**config.mk**
```make
export PLATFORM = ihp-sg13g2
export DESIGN_NAME = div_sequencer
export DESIGN_NICKNAME = d
export VERILOG_FILES = /design/src/rtl/div_sequencer_pkg.sv /design/src/rtl/div_datapath.sv /design/src/rtl/div_sequencer.sv
export SDC_FILE = /design/constraint.sdc
export NUM_CORES = 1
export LEC_CHECK = 0
export BUFFER_PORTS_ARGS = -buffer_cell sg13g2_buf_2
export CAP_MARGIN = 0
export CORE_UTILIZATION = 54
export CTS_CLUSTER_DIAMETER = 40
export CTS_CLUSTER_SIZE = 8
export DETAILED_ROUTE_END_ITERATION = 6
export HOLD_SLACK_MARGIN = 0.12
export PLACE_DENSITY_LB_ADDON = 0.15
export SLEW_MARGIN = 25
export SYNTH_ARGS = -nofsm -noshare
export SYNTH_HDL_FRONTEND = slang
export SYNTH_HIERARCHICAL = 1
export SYNTH_SLANG_ARGS = --single-unit
```
**constraint.sdc**
```tcl
create_clock -name clk -period 9.5 [get_ports clk]
set_clock_uncertainty 0.05 [all_clocks]
set_input_delay 0.475 -clock clk [delete_from_list [all_inputs] [get_ports clk]]
set_output_delay 0.475 -clock clk [all_outputs]
set_load 0.02 [all_outputs]
```
**src/rtl/div_sequencer_pkg.sv**
```systemverilog
// Shared control-path types for the divide unit: the divide opcode and the
// compute-result source select that routes the divider output into ComputeResult_C.
`ifndef XLEN
`define XLEN 32
`endif

package HighLevelControl;

   typedef enum logic [1:0] {
      DIV  = 2'd0,
      DIVU = 2'd1,
      REM  = 2'd2,
      REMU = 2'd3
   } divOp;

   typedef enum logic [1:0] {
      AluResult   = 2'd0,
      ShiftResult = 2'd1,
      MulResult   = 2'd2,
      DivResult   = 2'd3
   } computeSrc;

   function automatic logic is_signed_op(input divOp op);
      return (op == DIV) || (op == REM);
   endfunction

   function automatic logic is_rem_op(input divOp op);
      return (op == REM) || (op == REMU);
   endfunction

endpackage

```
**src/rtl/div_datapath.sv**
```systemverilog
// Restoring shift-subtract divider on operand magnitudes; result_o is the
// sign-corrected quotient or remainder after the iteration performed this cycle.
`ifndef XLEN
`define XLEN 32
`endif

module div_datapath
   import HighLevelControl::*;
#(
   parameter int XLEN = `XLEN
) (
   input  logic            clk,
   input  logic            reset,
   input  logic            load,
   input  logic            step,
   input  divOp            op_i,
   input  logic [XLEN-1:0] dividend_i,
   input  logic [XLEN-1:0] divisor_i,
   output logic [XLEN-1:0] result_o
);

   logic [XLEN-1:0] rem_q, rem_d, quo_q, quo_d, dvsr_q, dvsr_d;
   logic            neg_quo_q, neg_quo_d, neg_rem_q, neg_rem_d, is_rem_q, is_rem_d;
   logic [XLEN-1:0] rem_step, quo_step;
   logic [XLEN:0]   partial, diff;
   logic            neg_a, neg_b;

   always_comb begin
      partial = {rem_q, quo_q[XLEN-1]};
      diff    = partial - {1'b0, dvsr_q};
      // Bit XLEN of the difference is set exactly when the trial subtract underflows.
      if (!diff[XLEN]) begin
         rem_step = diff[XLEN-1:0];
         quo_step = {quo_q[XLEN-2:0], 1'b1};
      end else begin
         rem_step = partial[XLEN-1:0];
         quo_step = {quo_q[XLEN-2:0], 1'b0};
      end
      if (is_rem_q) begin
         result_o = neg_rem_q ? (~rem_step + 1'b1) : rem_step;
      end else begin
         result_o = neg_quo_q ? (~quo_step + 1'b1) : quo_step;
      end
   end

   always_comb begin
      neg_a     = is_signed_op(op_i) && dividend_i[XLEN-1];
      neg_b     = is_signed_op(op_i) && divisor_i[XLEN-1];
      rem_d     = rem_q;
      quo_d     = quo_q;
      dvsr_d    = dvsr_q;
      neg_quo_d = neg_quo_q;
      neg_rem_d = neg_rem_q;
      is_rem_d  = is_rem_q;
      if (load) begin
         rem_d     = '0;
         quo_d     = neg_a ? (~dividend_i + 1'b1) : dividend_i;
         dvsr_d    = neg_b ? (~divisor_i + 1'b1) : divisor_i;
         neg_quo_d = neg_a ^ neg_b;
         neg_rem_d = neg_a;
         is_rem_d  = is_rem_op(op_i);
      end else if (step) begin
         rem_d = rem_step;
         quo_d = quo_step;
      end
   end

   always_ff @(posedge clk) begin
      if (reset) begin
         rem_q     <= '0;
         quo_q     <= '0;
         dvsr_q    <= '0;
         neg_quo_q <= 1'b0;
         neg_rem_q <= 1'b0;
         is_rem_q  <= 1'b0;
      end else begin
         rem_q     <= rem_d;
         quo_q     <= quo_d;
         dvsr_q    <= dvsr_d;
         neg_quo_q <= neg_quo_d;
         neg_rem_q <= neg_rem_d;
         is_rem_q  <= is_rem_d;
      end
   end

endmodule

```
**src/rtl/div_sequencer.sv**
```systemverilog
// C-stage divide sequencer: FSM, iteration counter, divide-by-zero / signed
// overflow fast path and pipeline stall generation around div_datapath.
`ifndef XLEN
`define XLEN 32
`endif

module div_sequencer
   import HighLevelControl::*;
#(
   parameter int XLEN = `XLEN
) (
   input  logic            clk,
   input  logic            reset,
   input  logic            Start_C,
   input  divOp            DivOp_C,
   input  logic [XLEN-1:0] OperandA_C,
   input  logic [XLEN-1:0] OperandB_C,
   input  logic            Advance_C,
   input  logic            Flush_C,
   output logic            Stall_C,
   output logic [XLEN-1:0] Result_C,
   output logic            ResultValid_C
);

   localparam int CW = $clog2(XLEN) + 1;
   localparam logic [CW-1:0] CNT_INIT = CW'(XLEN - 1);

   typedef enum logic [1:0] {IDLE, BUSY, DONE} state_t;

   state_t          state_q, state_d;
   logic [CW-1:0]   count_q, count_d;
   logic [XLEN-1:0] result_q, result_d;
   logic [XLEN-1:0] fast_result, dp_result;
   logic            load, step, div_zero, overflow;

   always_comb begin
      div_zero = (OperandB_C == '0);
      overflow = is_signed_op(DivOp_C) && (OperandB_C == '1) &&
                 (OperandA_C == {1'b1, {(XLEN-1){1'b0}}});
      if (div_zero) begin
         fast_result = is_rem_op(DivOp_C) ? OperandA_C : '1;
      end else begin
         fast_result = is_rem_op(DivOp_C) ? '0 : OperandA_C;
      end
   end

   // Reset and flush both suppress stall/valid in the cycle they are seen.
   always_comb begin
      state_d       = state_q;
      count_d       = count_q;
      result_d      = result_q;
      load          = 1'b0;
      step          = 1'b0;
      Stall_C       = 1'b0;
      ResultValid_C = 1'b0;
      if (reset) begin
         state_d = IDLE;
      end else if (Flush_C) begin
         state_d = IDLE;
      end else begin
         case (state_q)
            IDLE: begin
               if (Start_C) begin
                  Stall_C = 1'b1;
                  load    = 1'b1;
                  if (div_zero || overflow) begin
                     result_d = fast_result;
                     state_d  = DONE;
                  end else begin
                     count_d = CNT_INIT;
                     state_d = BUSY;
                  end
               end
            end
            BUSY: begin
               Stall_C = 1'b1;
               step    = 1'b1;
               if (count_q == '0) begin
                  result_d = dp_result;
                  state_d  = DONE;
               end else begin
                  count_d = count_q - 1'b1;
               end
            end
            DONE: begin
               ResultValid_C = 1'b1;
               if (Advance_C) state_d = IDLE;
            end
            default: state_d = IDLE;
         endcase
      end
   end

   always_ff @(posedge clk) begin
      if (reset) begin
         state_q  <= IDLE;
         count_q  <= '0;
         result_q <= '0;
      end else begin
         state_q  <= state_d;
         count_q  <= count_d;
         result_q <= result_d;
      end
   end

   assign Result_C = result_q;

   div_datapath #(.XLEN(XLEN)) u_datapath (
      .clk        (clk),
      .reset      (reset),
      .load       (load),
      .step       (step),
      .op_i       (DivOp_C),
      .dividend_i (OperandA_C),
      .divisor_i  (OperandB_C),
      .result_o   (dp_result)
   );

endmodule

```
**ihp-sg13g2_excerpts/config.mk**
```make
# Excerpt of ihp-sg13g2/config.mk
# The design's config.mk overrides what is set with ?=.
export DONT_USE_CELLS += \
sg13g2_lgcp_1 \
sg13g2_sighold \
sg13g2_slgcp_1 \
sg13g2_dfrbp_2
export IO_PLACER_V ?= Metal2
export IO_PLACER_H ?= Metal3
export CORE_MARGIN ?= 17.5
export PLACE_DENSITY ?= 0.65
export MIN_ROUTING_LAYER    ?= Metal2
export MAX_ROUTING_LAYER    ?= Metal5
```
**ihp-sg13g2_excerpts/tech.lef**
```lef
# Excerpt of ihp-sg13g2/lef/sg13g2_tech.lef
LAYER Metal1
  TYPE ROUTING ;
  DIRECTION HORIZONTAL ;
  PITCH 0.42 ;
  WIDTH 0.16 ;
END Metal1
LAYER Metal2
  TYPE ROUTING ;
  DIRECTION VERTICAL ;
  PITCH 0.48 ;
  WIDTH 0.20 ;
END Metal2
LAYER Metal3
  TYPE ROUTING ;
  DIRECTION HORIZONTAL ;
  PITCH 0.42 ;
  WIDTH 0.20 ;
END Metal3
LAYER Metal4
  TYPE ROUTING ;
  DIRECTION VERTICAL ;
  PITCH 0.48 ;
  WIDTH 0.20 ;
END Metal4
LAYER Metal5
  TYPE ROUTING ;
  DIRECTION HORIZONTAL ;
  PITCH 0.42 ;
  WIDTH 0.20 ;
END Metal5
# Excerpt of ihp-sg13g2/lef/sg13g2_stdcell.lef
SITE CoreSite
  CLASS CORE ;
  SIZE 0.48 BY 3.78 ;
END CoreSite
```
**ihp-sg13g2_excerpts/setRC.tcl**
```tcl
# Excerpt of ihp-sg13g2/setRC.tcl
# Resistance in kohm and capacitance in pF, per um of wire. Final timing uses extracted values instead.
set_layer_rc -layer Metal2 -resistance 2.53519E-03 -capacitance 1.69121E-04
set_layer_rc -layer Metal3 -resistance 1.54329E-03 -capacitance 1.82832E-04
set_layer_rc -layer Metal4 -resistance 6.31424E-04 -capacitance 1.66454E-04
set_layer_rc -layer Metal5 -resistance 6.84051E-04 -capacitance 8.57431E-05
set_wire_rc -signal -resistance 2.07259E-03 -capacitance 1.73072E-04
set_wire_rc -clock -resistance 2.48603E-03 -capacitance 1.44812E-04
```
**ihp-sg13g2_excerpts/cells.lib**
```liberty
/* An excerpt, not the whole library; the values are those that the flow read. Cells: for some kinds
   of gate, the type with the most total area after synthesis (run 1). It also covers part of the
   worst setup path after layout (run 1). Delay tables are given for some arcs of that path, cut to
   the rows and columns near its slews and loads. Everything else is left out. */
/* ihp-sg13g2/lib/sg13g2_stdcell_typ_1p20V_25C.lib */
library (sg13g2_stdcell_typ_1p20V_25C) {
  delay_model : table_lookup;
  capacitive_load_unit (1,pf);
  leakage_power_unit : "1pW";
  time_unit : "1ns";
  voltage_unit : "1V";
  input_threshold_pct_fall : 50;
  input_threshold_pct_rise : 50;
  nom_temperature : 25;
  nom_voltage : 1.2;
  output_threshold_pct_fall : 50;
  output_threshold_pct_rise : 50;
  slew_lower_threshold_pct_fall : 20;
  slew_lower_threshold_pct_rise : 20;
  slew_upper_threshold_pct_fall : 80;
  slew_upper_threshold_pct_rise : 80;
  operating_conditions (sg13g2_stdcell_typ_1p20V_25C) {
    process : 1;
    temperature : 25;
    voltage : 1.2;
  }
  lu_table_template (TIMING_DELAY_7x7ds1) {
    variable_1 : input_net_transition;
    variable_2 : total_output_net_capacitance;
  }
  cell (sg13g2_a21oi_1) {
    area : 9.072;
    cell_leakage_power : 114.477;
    pin (Y) {
      direction : "output";
      function : "!((A1*A2)+B1)";
    }
    pin (A1) {
      direction : "input";
      capacitance : 0.00301392;
    }
    pin (A2) {
      direction : "input";
      capacitance : 0.00304949;
    }
    pin (B1) {
      direction : "input";
      capacitance : 0.00287829;
    }
  }
  cell (sg13g2_a21oi_2) {
    area : 14.5152;
    pin (Y) {
      direction : "output";
      function : "!((A1*A2)+B1)";
      timing () {
        related_pin : "A1";
        timing_sense : negative_unate;
        timing_type : combinational;
        cell_fall (TIMING_DELAY_7x7ds1) {
          index_1 ("0.0186, 0.0966, 0.174");
          index_2 ("0.001, 0.0468");
          values ( \
            "0.0360945, 0.133629", \
            "0.0637239, 0.17566", \
            "0.0806653, 0.212489" \
          );
        }
      }
    }
    pin (A1) {
      direction : "input";
      capacitance : 0.00581304;
    }
    pin (A2) {
      direction : "input";
      capacitance : 0.00608028;
    }
    pin (B1) {
      direction : "input";
      capacitance : 0.00564011;
    }
  }
  cell (sg13g2_dfrbpq_1) {
    area : 48.9888;
    cell_leakage_power : 510.516;
    pin (Q) {
      direction : "output";
      function : "IQ";
    }
    pin (CLK) {
      direction : "input";
      capacitance : 0.00276968;
    }
    pin (D) {
      direction : "input";
      capacitance : 0.00141962;
    }
    pin (RESET_B) {
      direction : "input";
      capacitance : 0.00508666;
    }
    ff (IQ,IQN) {
      clear : "RESET_B'";
      clocked_on : "CLK";
      next_state : "D";
    }
  }
  cell (sg13g2_mux2_1) {
    area : 18.144;
    pin (X) {
      direction : "output";
      function : "(!S*A0)+(S*A1)";
      timing () {
        related_pin : "A1";
        timing_sense : positive_unate;
        timing_type : combinational;
        cell_fall (TIMING_DELAY_7x7ds1) {
          index_1 ("0.0186, 0.0966");
          index_2 ("0.001, 0.0234");
          values ( \
            "0.0969935, 0.171768", \
            "0.128675, 0.204437" \
          );
        }
      }
    }
    pin (A0) {
      direction : "input";
      capacitance : 0.00278055;
    }
    pin (A1) {
      direction : "input";
      capacitance : 0.00288461;
    }
    pin (S) {
      direction : "input";
      capacitance : 0.00505031;
    }
  }
  cell (sg13g2_nand4_1) {
    area : 10.8864;
    pin (Y) {
      direction : "output";
      function : "!(A*B*C*D)";
      timing () {
        related_pin : "A";
        timing_sense : negative_unate;
        timing_type : combinational;
        cell_fall (TIMING_DELAY_7x7ds1) {
          index_1 ("0.3294, 0.6408");
          index_2 ("0.001, 0.0234, 0.039");
          values ( \
            "0.128065, 0.362824, 0.492718", \
            "0.166688, 0.458366, 0.607765" \
          );
        }
      }
    }
    pin (A) {
      direction : "input";
      capacitance : 0.00287103;
    }
    pin (B) {
      direction : "input";
      capacitance : 0.00301034;
    }
    pin (C) {
      direction : "input";
      capacitance : 0.00302907;
    }
    pin (D) {
      direction : "input";
      capacitance : 0.00299934;
    }
  }
  cell (sg13g2_nor2_1) {
    area : 7.2576;
    cell_leakage_power : 82.9235;
    pin (Y) {
      direction : "output";
      function : "!(A+B)";
    }
    pin (A) {
      direction : "input";
      capacitance : 0.00304068;
    }
    pin (B) {
      direction : "input";
      capacitance : 0.00291906;
    }
  }
  cell (sg13g2_nor4_2) {
    area : 21.7728;
    pin (Y) {
      direction : "output";
      function : "!(A+B+C+D)";
      timing () {
        related_pin : "B";
        timing_sense : negative_unate;
        timing_type : combinational;
        cell_rise (TIMING_DELAY_7x7ds1) {
          index_1 ("0.174, 0.3294, 0.6408");
          index_2 ("0.001, 0.0468, 0.078");
          values ( \
            "0.148284, 0.429142, 0.614416", \
            "0.171035, 0.469407, 0.655678", \
            "0.198486, 0.541047, 0.735455" \
          );
        }
      }
    }
    pin (A) {
      direction : "input";
      capacitance : 0.00575888;
    }
    pin (B) {
      direction : "input";
      capacitance : 0.00571716;
    }
    pin (C) {
      direction : "input";
      capacitance : 0.00567206;
    }
    pin (D) {
      direction : "input";
      capacitance : 0.00553397;
    }
  }
  cell (sg13g2_o21ai_1) {
    area : 9.072;
    pin (Y) {
      direction : "output";
      function : "!((A1+A2)*B1)";
      timing () {
        related_pin : "A2";
        timing_sense : negative_unate;
        timing_type : combinational;
        cell_rise (TIMING_DELAY_7x7ds1) {
          index_1 ("0.3294, 0.6408");
          index_2 ("0.001, 0.0234");
          values ( \
            "0.138326, 0.351492", \
            "0.182284, 0.454787" \
          );
        }
      }
    }
    pin (A1) {
      direction : "input";
      capacitance : 0.00337155;
    }
    pin (A2) {
      direction : "input";
      capacitance : 0.0033406;
    }
    pin (B1) {
      direction : "input";
      capacitance : 0.00320963;
    }
  }
  cell (sg13g2_xnor2_1) {
    area : 14.5152;
    cell_leakage_power : 194.767;
    pin (Y) {
      direction : "output";
      function : "!(A^B)";
    }
    pin (A) {
      direction : "input";
      capacitance : 0.00562179;
    }
    pin (B) {
      direction : "input";
      capacitance : 0.00508831;
    }
  }
}
```
* Cells and area after synthesis (run 1), for the excerpt's cell types
** Cells by type
- dfrbpq_1 :: count 139, area 6809.4 sq um
- xnor2_1 :: count 124, area 1799.9 sq um
- nor2_1 :: count 221, area 1603.9 sq um
- a21oi_1 :: count 163, area 1478.7 sq um
- o21ai_1 :: count 149, area 1351.7 sq um
- mux2_1 :: count 25, area 453.6 sq um
- nand4_1 :: count 39, area 424.6 sq um
- nor4_2 :: count 11, area 239.5 sq um
- a21oi_2 :: count 4, area 58.1 sq um
- types not in the excerpt (30) :: count 1054, area 10212.8 sq um
- total :: count 1929, area 24432.2 sq um

* Slew, load and delay along the final worst setup path (run 1)
With extracted wires. A load is pins plus wire; the timer also models wire resistance, so a delay can differ from the table's value at that load.
** Launch
- Kind :: flip-flop to flip-flop
- Launch clock arrival :: 0.3669 ns
** Arc by arc
- dfrbpq_1 :: arc CLK -> Q, edge in and out rise -> rise, wire delay to the input 0.0000 ns, slew at the input 0.0267 ns, fanout 8, load 0.0367 pF, cell delay 0.2623 ns, arrival at the output 0.6292 ns
- xnor2_1 :: arc A -> Y, edge in and out rise -> rise, wire delay to the input 0.0004 ns, slew at the input 0.1538 ns, fanout 1, load 0.0044 pF, cell delay 0.1303 ns, arrival at the output 0.7598 ns
- nand4_1 :: arc C -> Y, edge in and out rise -> fall, wire delay to the input 0.0000 ns, slew at the input 0.0779 ns, fanout 4, load 0.0214 pF, cell delay 0.2632 ns, arrival at the output 1.0231 ns
- nand2b_1 :: arc A_N -> Y, edge in and out fall -> fall, wire delay to the input 0.0002 ns, slew at the input 0.2610 ns, fanout 2, load 0.0077 pF, cell delay 0.1597 ns, arrival at the output 1.1829 ns
- a22oi_1 :: arc B2 -> Y, edge in and out fall -> rise, wire delay to the input 0.0001 ns, slew at the input 0.0625 ns, fanout 2, load 0.0115 pF, cell delay 0.1287 ns, arrival at the output 1.3117 ns
- a21o_1 :: arc A2 -> X, edge in and out rise -> rise, wire delay to the input 0.0002 ns, slew at the input 0.1391 ns, fanout 6, load 0.0422 pF, cell delay 0.2551 ns, arrival at the output 1.5670 ns
- or4_1 :: arc C -> X, edge in and out rise -> rise, wire delay to the input 0.0009 ns, slew at the input 0.1786 ns, fanout 3, load 0.0158 pF, cell delay 0.1756 ns, arrival at the output 1.7436 ns
- a21oi_2 :: arc A1 -> Y, edge in and out rise -> fall, wire delay to the input 0.0002 ns, slew at the input 0.0752 ns, fanout 7, load 0.0342 pF, cell delay 0.1343 ns, arrival at the output 1.8780 ns
- nor2_2 :: arc B -> Y, edge in and out fall -> rise, wire delay to the input 0.0003 ns, slew at the input 0.1254 ns, fanout 6, load 0.0304 pF, cell delay 0.1651 ns, arrival at the output 2.0434 ns
- buf_1 :: arc A -> X, edge in and out rise -> rise, wire delay to the input 0.0002 ns, slew at the input 0.1489 ns, fanout 7, load 0.0493 pF, cell delay 0.2354 ns, arrival at the output 2.2791 ns
- a22oi_1 :: arc A1 -> Y, edge in and out rise -> fall, wire delay to the input 0.0007 ns, slew at the input 0.2056 ns, fanout 3, load 0.0108 pF, cell delay 0.1586 ns, arrival at the output 2.4384 ns
- nand3b_1 :: arc A_N -> Y, edge in and out fall -> fall, wire delay to the input 0.0000 ns, slew at the input 0.1132 ns, fanout 5, load 0.0278 pF, cell delay 0.2763 ns, arrival at the output 2.7147 ns
- nor4_2 :: arc B -> Y, edge in and out fall -> rise, wire delay to the input 0.0005 ns, slew at the input 0.2561 ns, fanout 5, load 0.0378 pF, cell delay 0.3933 ns, arrival at the output 3.1086 ns
- nand4_1 :: arc A -> Y, edge in and out rise -> fall, wire delay to the input 0.0006 ns, slew at the input 0.3710 ns, fanout 5, load 0.0381 pF, cell delay 0.4999 ns, arrival at the output 3.6091 ns
- o21ai_1 :: arc A2 -> Y, edge in and out fall -> rise, wire delay to the input 0.0015 ns, slew at the input 0.4663 ns, fanout 1, load 0.0062 pF, cell delay 0.2132 ns, arrival at the output 3.8238 ns
- xnor2_1 :: arc B -> Y, edge in and out rise -> fall, wire delay to the input 0.0001 ns, slew at the input 0.1586 ns, fanout 1, load 0.0034 pF, cell delay 0.0930 ns, arrival at the output 3.9169 ns
- mux2_1 :: arc A1 -> X, edge in and out fall -> fall, wire delay to the input 0.0000 ns, slew at the input 0.0661 ns, fanout 1, load 0.0043 pF, cell delay 0.1272 ns, arrival at the output 4.0441 ns
- a221oi_1 :: arc A1 -> Y, edge in and out fall -> rise, wire delay to the input 0.0000 ns, slew at the input 0.0389 ns, fanout 1, load 0.0072 pF, cell delay 0.1699 ns, arrival at the output 4.2140 ns
- nor3_2 :: arc C -> Y, edge in and out rise -> fall, wire delay to the input 0.0001 ns, slew at the input 0.1583 ns, fanout 1, load 0.0023 pF, cell delay 0.0549 ns, arrival at the output 4.2690 ns
** At the end point
- Arrival time :: 4.2690 ns
- Data required time :: 9.6973 ns
- Setup slack :: 5.4283 ns

==> results.sh, run 1 <==
export IMPL_status="finished with violations"
export IMPL_failed_checks="max-fanout violations"
export IMPL_die_w_um=247.7
export IMPL_worst_path_max_fanout=8
export IMPL_cts_hold_fix_buffers=0
export IMPL_number_of_max_slew_violations_in_the_final_report=0
export IMPL_die_area_um2=61360
export IMPL_timing_hold_worst_class="reg2reg"
export IMPL_core_region_area_um2=44110
export IMPL_initial_drt_pass_iterations=5
export IMPL_syn_mean_instance_area_um2=12.67
export IMPL_report_final_hold_viol_count=0
export IMPL_ios=105
export IMPL_final_period_minus_worst_setup_slack_ns=4.072
export IMPL_layout_cells_most_common="sg13g2_nor2_1"
export IMPL_total_number_of_yosys_warnings=4
export IMPL_clk_transition_reported_paths_ns=0.03
export IMPL_globalRouteOverflowTotal=0
export IMPL_cts_sinks=139
export IMPL_critical_path_slowest_cell="sg13g2_nand4_1"
export IMPL_timing_critical_path_to_type="register"
export IMPL_finalSetupViolCount=0
export IMPL_postCtsSetupRepairBufs=0
export IMPL_grtUsageTotal_pct=12.81
export IMPL_routed_length_on_metal3_mm=27.37
export IMPL_io_buffers=104
export IMPL_wire_per_inst_um=27.28
export IMPL_metal2_length_mm=29.23
export IMPL_die_y_um=247.7
export IMPL_final_nets=2265
export IMPL_placed_wire_length_estimate_mm=47.98
export IMPL_vdd_ir_drop_worst_v=0.001669
export IMPL_worst_path_arrival_ns=4.27
export IMPL_cp_cell_sequence="xnor2_1, nand4_1, nand2b_1, a22oi_1, a21o_1, or4_1, a21oi_2, nor2_2, buf_1, a22oi_1, nand3b_1, nor4_2, nand4_1, o21ai_1, xnor2_1, mux2_1, a221oi_1, nor3_2"
export IMPL_grt_antenna_before_repair=0
export IMPL_drtIter0Drc=1300
export IMPL_effective_utilization_at_floorplan_pct=55.39
export IMPL_max_cap_viol_count=0
export IMPL_dr_wl_metal4_mm=3.484
export IMPL_setup_total_negative_slack_ns=0
export IMPL_std_cell_rows=55
export IMPL_tritoncts_num_buffers=49
export IMPL_via_per_inst=6.578
export IMPL_rsz_0062_raised_after_global_routing="no"
export IMPL_area_growth_pct=12.04
export IMPL_worst_slew_margin_rel_pct=74.88
export IMPL_cellPowerDensity_nw_per_um2=73.25
export IMPL_via_count=14490
export IMPL_grt_max_degree=17
export IMPL_critPathRequiredTime_ns=9.70
export IMPL_synth_cells=1929
export IMPL_place_gp_congestion=0.5610
export IMPL_critical_path_max_stage_delay_ns=0.50
export IMPL_ant_nets=0
export IMPL_drt_wl_total_mm=60.10
export IMPL_drt_drc_violations_left=0
export IMPL_place_worst_setup_slack_ns=5.592
export IMPL_yosysSeqAreaShare_pct=27.87
export IMPL_cts_resized=0
export IMPL_synthDistinctLibCells=39
export IMPL_clock_latency_ns=0.37
export IMPL_n_antenna_cell=0
export IMPL_drive_gt1_share_pct=8.261
export IMPL_fmax_mhz=245.6
export IMPL_grt_pass1_wl_mm=92.89
export IMPL_root_buffer="sg13g2_buf_8"
export IMPL_period_utilisation_layout_pct=42.86
export IMPL_cts_htree_levels=5
export IMPL_layout_common_cells="221 x sg13g2_nor2_1, 175 x sg13g2_nand2_1, 163 x sg13g2_a21oi_1"
export IMPL_via_count_of_the_first_global_routing_pass=13810
export IMPL_leakagePower_uw=1.154
export IMPL_worst_slew_pin_slew_ns=0.6299
export IMPL_post_route_worst_setup_slack_ns=5.428
export IMPL_cp_start_kind="register"
export IMPL_timing_setup_critical_path_class="reg2reg"
export IMPL_clock_path_buffers=3
export IMPL_n_tap_cell=0
export IMPL_fin_worst_hold_slack_ns=0.2196
export IMPL_ys_ff_latch=139
export IMPL_tritoncts="done"
export IMPL_drv_fanout=1
export IMPL_netlist_area_before_placement_um2=24430
## cell families (layout without fill, tap and decap cells)
logic type	count (synthesis)	count (layout)	synth area share (%)
flops	139	139	27.87
mux	25	25	1.857
other cells	2	139	0.05941
simple gates	891	891	32.49
compound gates	434	434	18.49
xor+xnor	178	178	10.57
buf+inv	260	397	8.659
## worst max-delay path, delay by kind of cell, from the launching register on
kind | cells | cell delay, ns
XOR/XNOR | 2 | 0.22
AO/OA/AOI/OAI | 6 | 1.06
AND/OR/NAND/NOR | 8 | 1.99
flip-flops | 1 | 0.26
multiplexers | 1 | 0.13
buffers and inverters | 1 | 0.24
## flip-flops by register name, summed over array words and instances (netlist names)
name                  flops
state_q                   2
u_datapath/neg_quo_q      1
u_datapath/quo_q         32
count_q                   6
u_datapath/is_rem_q       1
u_datapath/neg_rem_q      1
u_datapath/dvsr_q        32
Result_C                 32
u_datapath/rem_q         32
## through the flow
step	instance area, µm²	total power [µW]	utilization, %	cells
after CTS	27370	1996	62.06	2203
after floorplan	25430	1147	-	2066
after global placement	25810	1252	58.51	2143
after global routing	27370	2076	62.06	2203
final	27370	2005	62.06	2203
after detailed placement	25810	1260	58.51	2143
## final cells by class
class | count | area [µm²]
Clock inverter | 11 | 59.88
Multi-Input combinational cell | 1528 | 15490
Tie cell | 139 | 1009
Timing Repair Buffer | 262 | 2090
Clock buffer | 49 | 1504
Fill cell | 2486 | 16730
Inverter | 75 | 408.2
Sequential cell | 139 | 6809
## path summary, 6_finish.rpt
kind	startpoint	to	slack [ns]	cells past startpoint
min	count_q[5]$_SDFFE_PP0P_	count_q[5]$_SDFFE_PP0P_	0.22	2
min reg2reg	count_q[5]$_SDFFE_PP0P_	count_q[5]$_SDFFE_PP0P_	0.22	2
max	u_datapath/rem_q[17]$_SDFFE_PP0P_	Result_C[28]$_SDFFE_PP0P_	5.43	18
max reg2reg	u_datapath/rem_q[17]$_SDFFE_PP0P_	Result_C[28]$_SDFFE_PP0P_	5.43	18
## synth_stat cells (all sizes together)
master	count	area, µm²
or4	13	188.7
and4	11	159.7
nor2b	31	288.5
nand4	39	424.6
a221oi	84	1219
nand2b	76	694.9
nor2	222	1615
or2	25	226.8
inv	75	408.2
nor3	120	1147
dfrbpq	139	6809
nand3b	12	152.4
and2	24	217.7
nand3	84	762.0
xor2	54	783.8
nor4	42	577.0
xnor2	124	1800
and3	9	114.3
o21ai	149	1352
mux2	25	453.6
nand2	176	1281
a21oi	167	1537
tiehi	2	14.52
a22oi	13	141.0
buf	185	1707
or3	7	88.91
a21o	21	268.5
## where the power goes
part	internal, µW	switching, µW
Combinational	153	277
Sequential	820	17.3
Clock	503	234
Total	1480	528
## routing by layer
metal   global-route usage, %  share of wire, %
Metal5                      0             0.025
Metal4                 0.4750               5.8
Metal3                  20.61                46
Metal2                  31.24                49
Power figures use the tool's default switching activity.
==> inputs of run 2 (changes only) <==
clock period = 3.8 ns   (was 9.5 ns; I/O delays follow)
==> run 2 against run 1 <==
- sequential cell count did not move
- the flow still finishes with violations (max-fanout violations)
- worst hold slack got worse by 0.070 ns
- largest cell class unchanged
- global-route usage up 0.28 points
- critical endpoint is now u_datapath/quo_q[31]$_SDFFE_PP0P_
- clock power increased to 2.5 times the previous value
==> results.sh, run 2 (synthesized netlist as in run 1, its figures left out) <==
export IMPL_worst_hold_startpoint="OperandB_C[26]"
export IMPL_drtIter0Drc=1299
export IMPL_globalRouteOverflowTotal=0
export IMPL_worst_path_arrival_ns=3.76
export IMPL_number_of_max_slew_violations_in_the_final_report=0
export IMPL_via_count=14750
export IMPL_layout_common_cells="221 x sg13g2_nor2_1, 176 x sg13g2_buf_1, 175 x sg13g2_nand2_1"
export IMPL_setup_total_negative_slack_ns=0
export IMPL_final_fill_count=2357
export IMPL_area_growth_pct=17.30
export IMPL_capture_point_of_the_worst_reg_to_reg_path="Result_C[28]$_SDFFE_PP0P_"
export IMPL_postLayoutCellArea_um2=28660
export IMPL_global_route_usage_metal4_pct=0.4041
export IMPL_max_cap_viol_count=0
export IMPL_placed_wire_length_estimate_mm=47.87
export IMPL_period_utilisation_layout_pct=94.23
export IMPL_drive_gt1_share_pct=8.068
export IMPL_final_nets=2355
export IMPL_worst_slew_margin_rel_pct=80.28
export IMPL_layout_area_seq_um2=6809
export IMPL_layout_cells_most_common="sg13g2_nor2_1"
export IMPL_dpl_instance_area_um2=25870
export IMPL_core_region_area_um2=44110
export IMPL_timing_hold_worst_class="in2reg"
export IMPL_critical_path_buf_inv_count=2
export IMPL_clock_latency_ns=0.37
export IMPL_final_period_minus_worst_setup_slack_ns=3.581
export IMPL_critical_path_slowest_cell="sg13g2_dlygate4sd3_1"
export IMPL_die_area_um2=61360
export IMPL_grt_pass1_wl_mm=95.28
export IMPL_hold_path_cells=3
export IMPL_cts_resized=0
export IMPL_cts_sinks=139
export IMPL_tritoncts="done"
export IMPL_grt_max_degree=17
export IMPL_clock_path_buffers=3
export IMPL_n_antenna_cell=0
export IMPL_failed_checks="max-fanout violations"
export IMPL_timing_critical_path_to_type="register"
export IMPL_clk_transition_reported_paths_ns=0.03
export IMPL_finalSetupViolCount=0
export IMPL_tritoncts_num_buffers=49
export IMPL_ff2ff_path_depth=19
export IMPL_wire_per_inst_um=26.72
export IMPL_grtUsageTotal_pct=13.09
export IMPL_via_per_inst=6.433
export IMPL_drt_drc_violations_left=0
export IMPL_vdd_ir_drop_worst_v=0.003057
export IMPL_place_worst_setup_slack_ns=0.1552
export IMPL_std_cell_rows=55
export IMPL_worst_slew_pin_slew_ns=0.4945
export IMPL_rrSetupSlack_ns=0.24
export IMPL_report_final_hold_viol_count=0
export IMPL_post_route_worst_setup_slack_ns=0.2191
export IMPL_cts_htree_levels=5
export IMPL_fin_worst_hold_slack_ns=0.1495
export IMPL_multi_input_area_um2=15490
export IMPL_groute_layer_metal2_usage_pct=31.83
export IMPL_via_count_of_the_first_global_routing_pass=14200
export IMPL_fmax_mhz=279.3
export IMPL_status="finished with violations"
export IMPL_ant_nets=0
export IMPL_cp_start_kind="input port"
export IMPL_root_buffer="sg13g2_buf_8"
export IMPL_worst_path_max_fanout=8
export IMPL_critical_path_max_stage_delay_ns=0.37
export IMPL_drt_wl_total_mm=61.27
export IMPL_critPathRequiredTime_ns=3.98
export IMPL_initial_drt_pass_iterations=7
export IMPL_place_gp_congestion=0.5648
export IMPL_effective_utilization_at_floorplan_pct=55.39
export IMPL_timing_setup_critical_path_class="in2reg"
export IMPL_cellPowerDensity_nw_per_um2=177.1
export IMPL_drv_fanout=1
export IMPL_die_w_um=247.7
export IMPL_die_y_um=247.7
export IMPL_worst_hold_path_endpoint="u_datapath/dvsr_q[26]$_SDFFE_PP0P_"
export IMPL_regToRegStartpoint="u_datapath/dvsr_q[0]$_SDFFE_PP0P_"
export IMPL_io_buffers=104
export IMPL_ios=105
export IMPL_n_tap_cell=0
export IMPL_most_crowded_layer_gr="Metal2"
export IMPL_cp_cell_sequence="dlygate4sd3_1, buf_2, nor4_1, and4_1, nand3b_1, nor4_2, nand4_1, nor3_1, nand2b_1, nor2_1, nand2b_1, or3_1, or4_1, nor3_1, a21o_1, nand3_1, o21ai_1"
export IMPL_path_delay_family="simple AND/OR/NAND/NOR gates"
export IMPL_grt_antenna_before_repair=0
export IMPL_grt_util_metal3_pct=21.20
export IMPL_leakagePower_uw=1.111
-- run 2: cell count changes in the layout (fill, tap and decap cells not counted) --
cell / before / now
sg13g2_buf_1: 158 / 176
sg13g2_buf_2: 104 / 107
sg13g2_dlygate4sd3_1: 0 / 69
-- run 2: power by group --
| group | internal, µW | switching (µW) |
|---|---|---|
| combinational | 441 | 693 |
| sequential | 2050 | 44.7 |
| clock | 1260 | 590 |
| total | 3750 | 1330 |
-- run 2: worst max path at each step --
| stage | from | end | slack (ns) | cells past startpoint |
|---|---|---|---|---|
| after CTS | u_datapath/rem_q[17]$_SDFFE_PP0P_ | Result_C[28]$_SDFFE_PP0P_ | 0.15 | 20 |
| after floorplan | u_datapath/dvsr_q[1]$_SDFFE_PP0P_ | Result_C[28]$_SDFFE_PP0P_ | 0.78 | 23 |
| after detailed placement | u_datapath/rem_q[17]$_SDFFE_PP0P_ | Result_C[28]$_SDFFE_PP0P_ | 0.16 | 20 |
| final | OperandA_C[0] | u_datapath/quo_q[31]$_SDFFE_PP0P_ | 0.22 | 17 |
| after global placement | u_datapath/rem_q[17]$_SDFFE_PP0P_ | Result_C[28]$_SDFFE_PP0P_ | 0.22 | 20 |
| after global routing | u_datapath/dvsr_q[0]$_SDFFE_PP0P_ | Result_C[29]$_SDFFE_PP0P_ | -0.004 | 19 |
-- run 2: repair_timing --
action | in CTS | in global routing
setup endpoints to repair | 0 | 11
endpoints found under the hold margin | 91 | 0
setup buffers | 0 | 13
hold buffers | 69 | 0
-- run 2: per-layer routing --
layer	up-vias	wire (µm)
Metal3	639	27940
Metal4	15	3747
Metal2	6737	29500
Metal5	-	83
Metal1	7359	-
-- run 2: layout make-up --
| cell class | count | share of cell area (%) |
|---|---|---|
| clock inverters | 11 | 0.2089 |
| tie cells | 139 | 3.520 |
| flip-flops and latches | 139 | 23.76 |
| multi-input cells | 1528 | 54.06 |
| clock buffers | 49 | 5.249 |
| inverters | 75 | 1.425 |
| repair buffers | 352 | 11.78 |
-- run 2: per-stage QoR --
stage | std cells | total power (µW) | utilization (%)
after floorplan | 2066 | 2868 | -
after CTS | 2280 | 5035 | 64.75
after global placement | 2151 | 3132 | 58.65
after detailed placement | 2151 | 3148 | 58.65
after global routing | 2293 | 5263 | 64.97
final | 2293 | 5076 | 64.97
-- run 2: tightest hold or removal path: stages --
cell            delay, ns
sg13g2_buf_2         0.08
sg13g2_xor2_1        0.13
sg13g2_a21oi_1       0.10
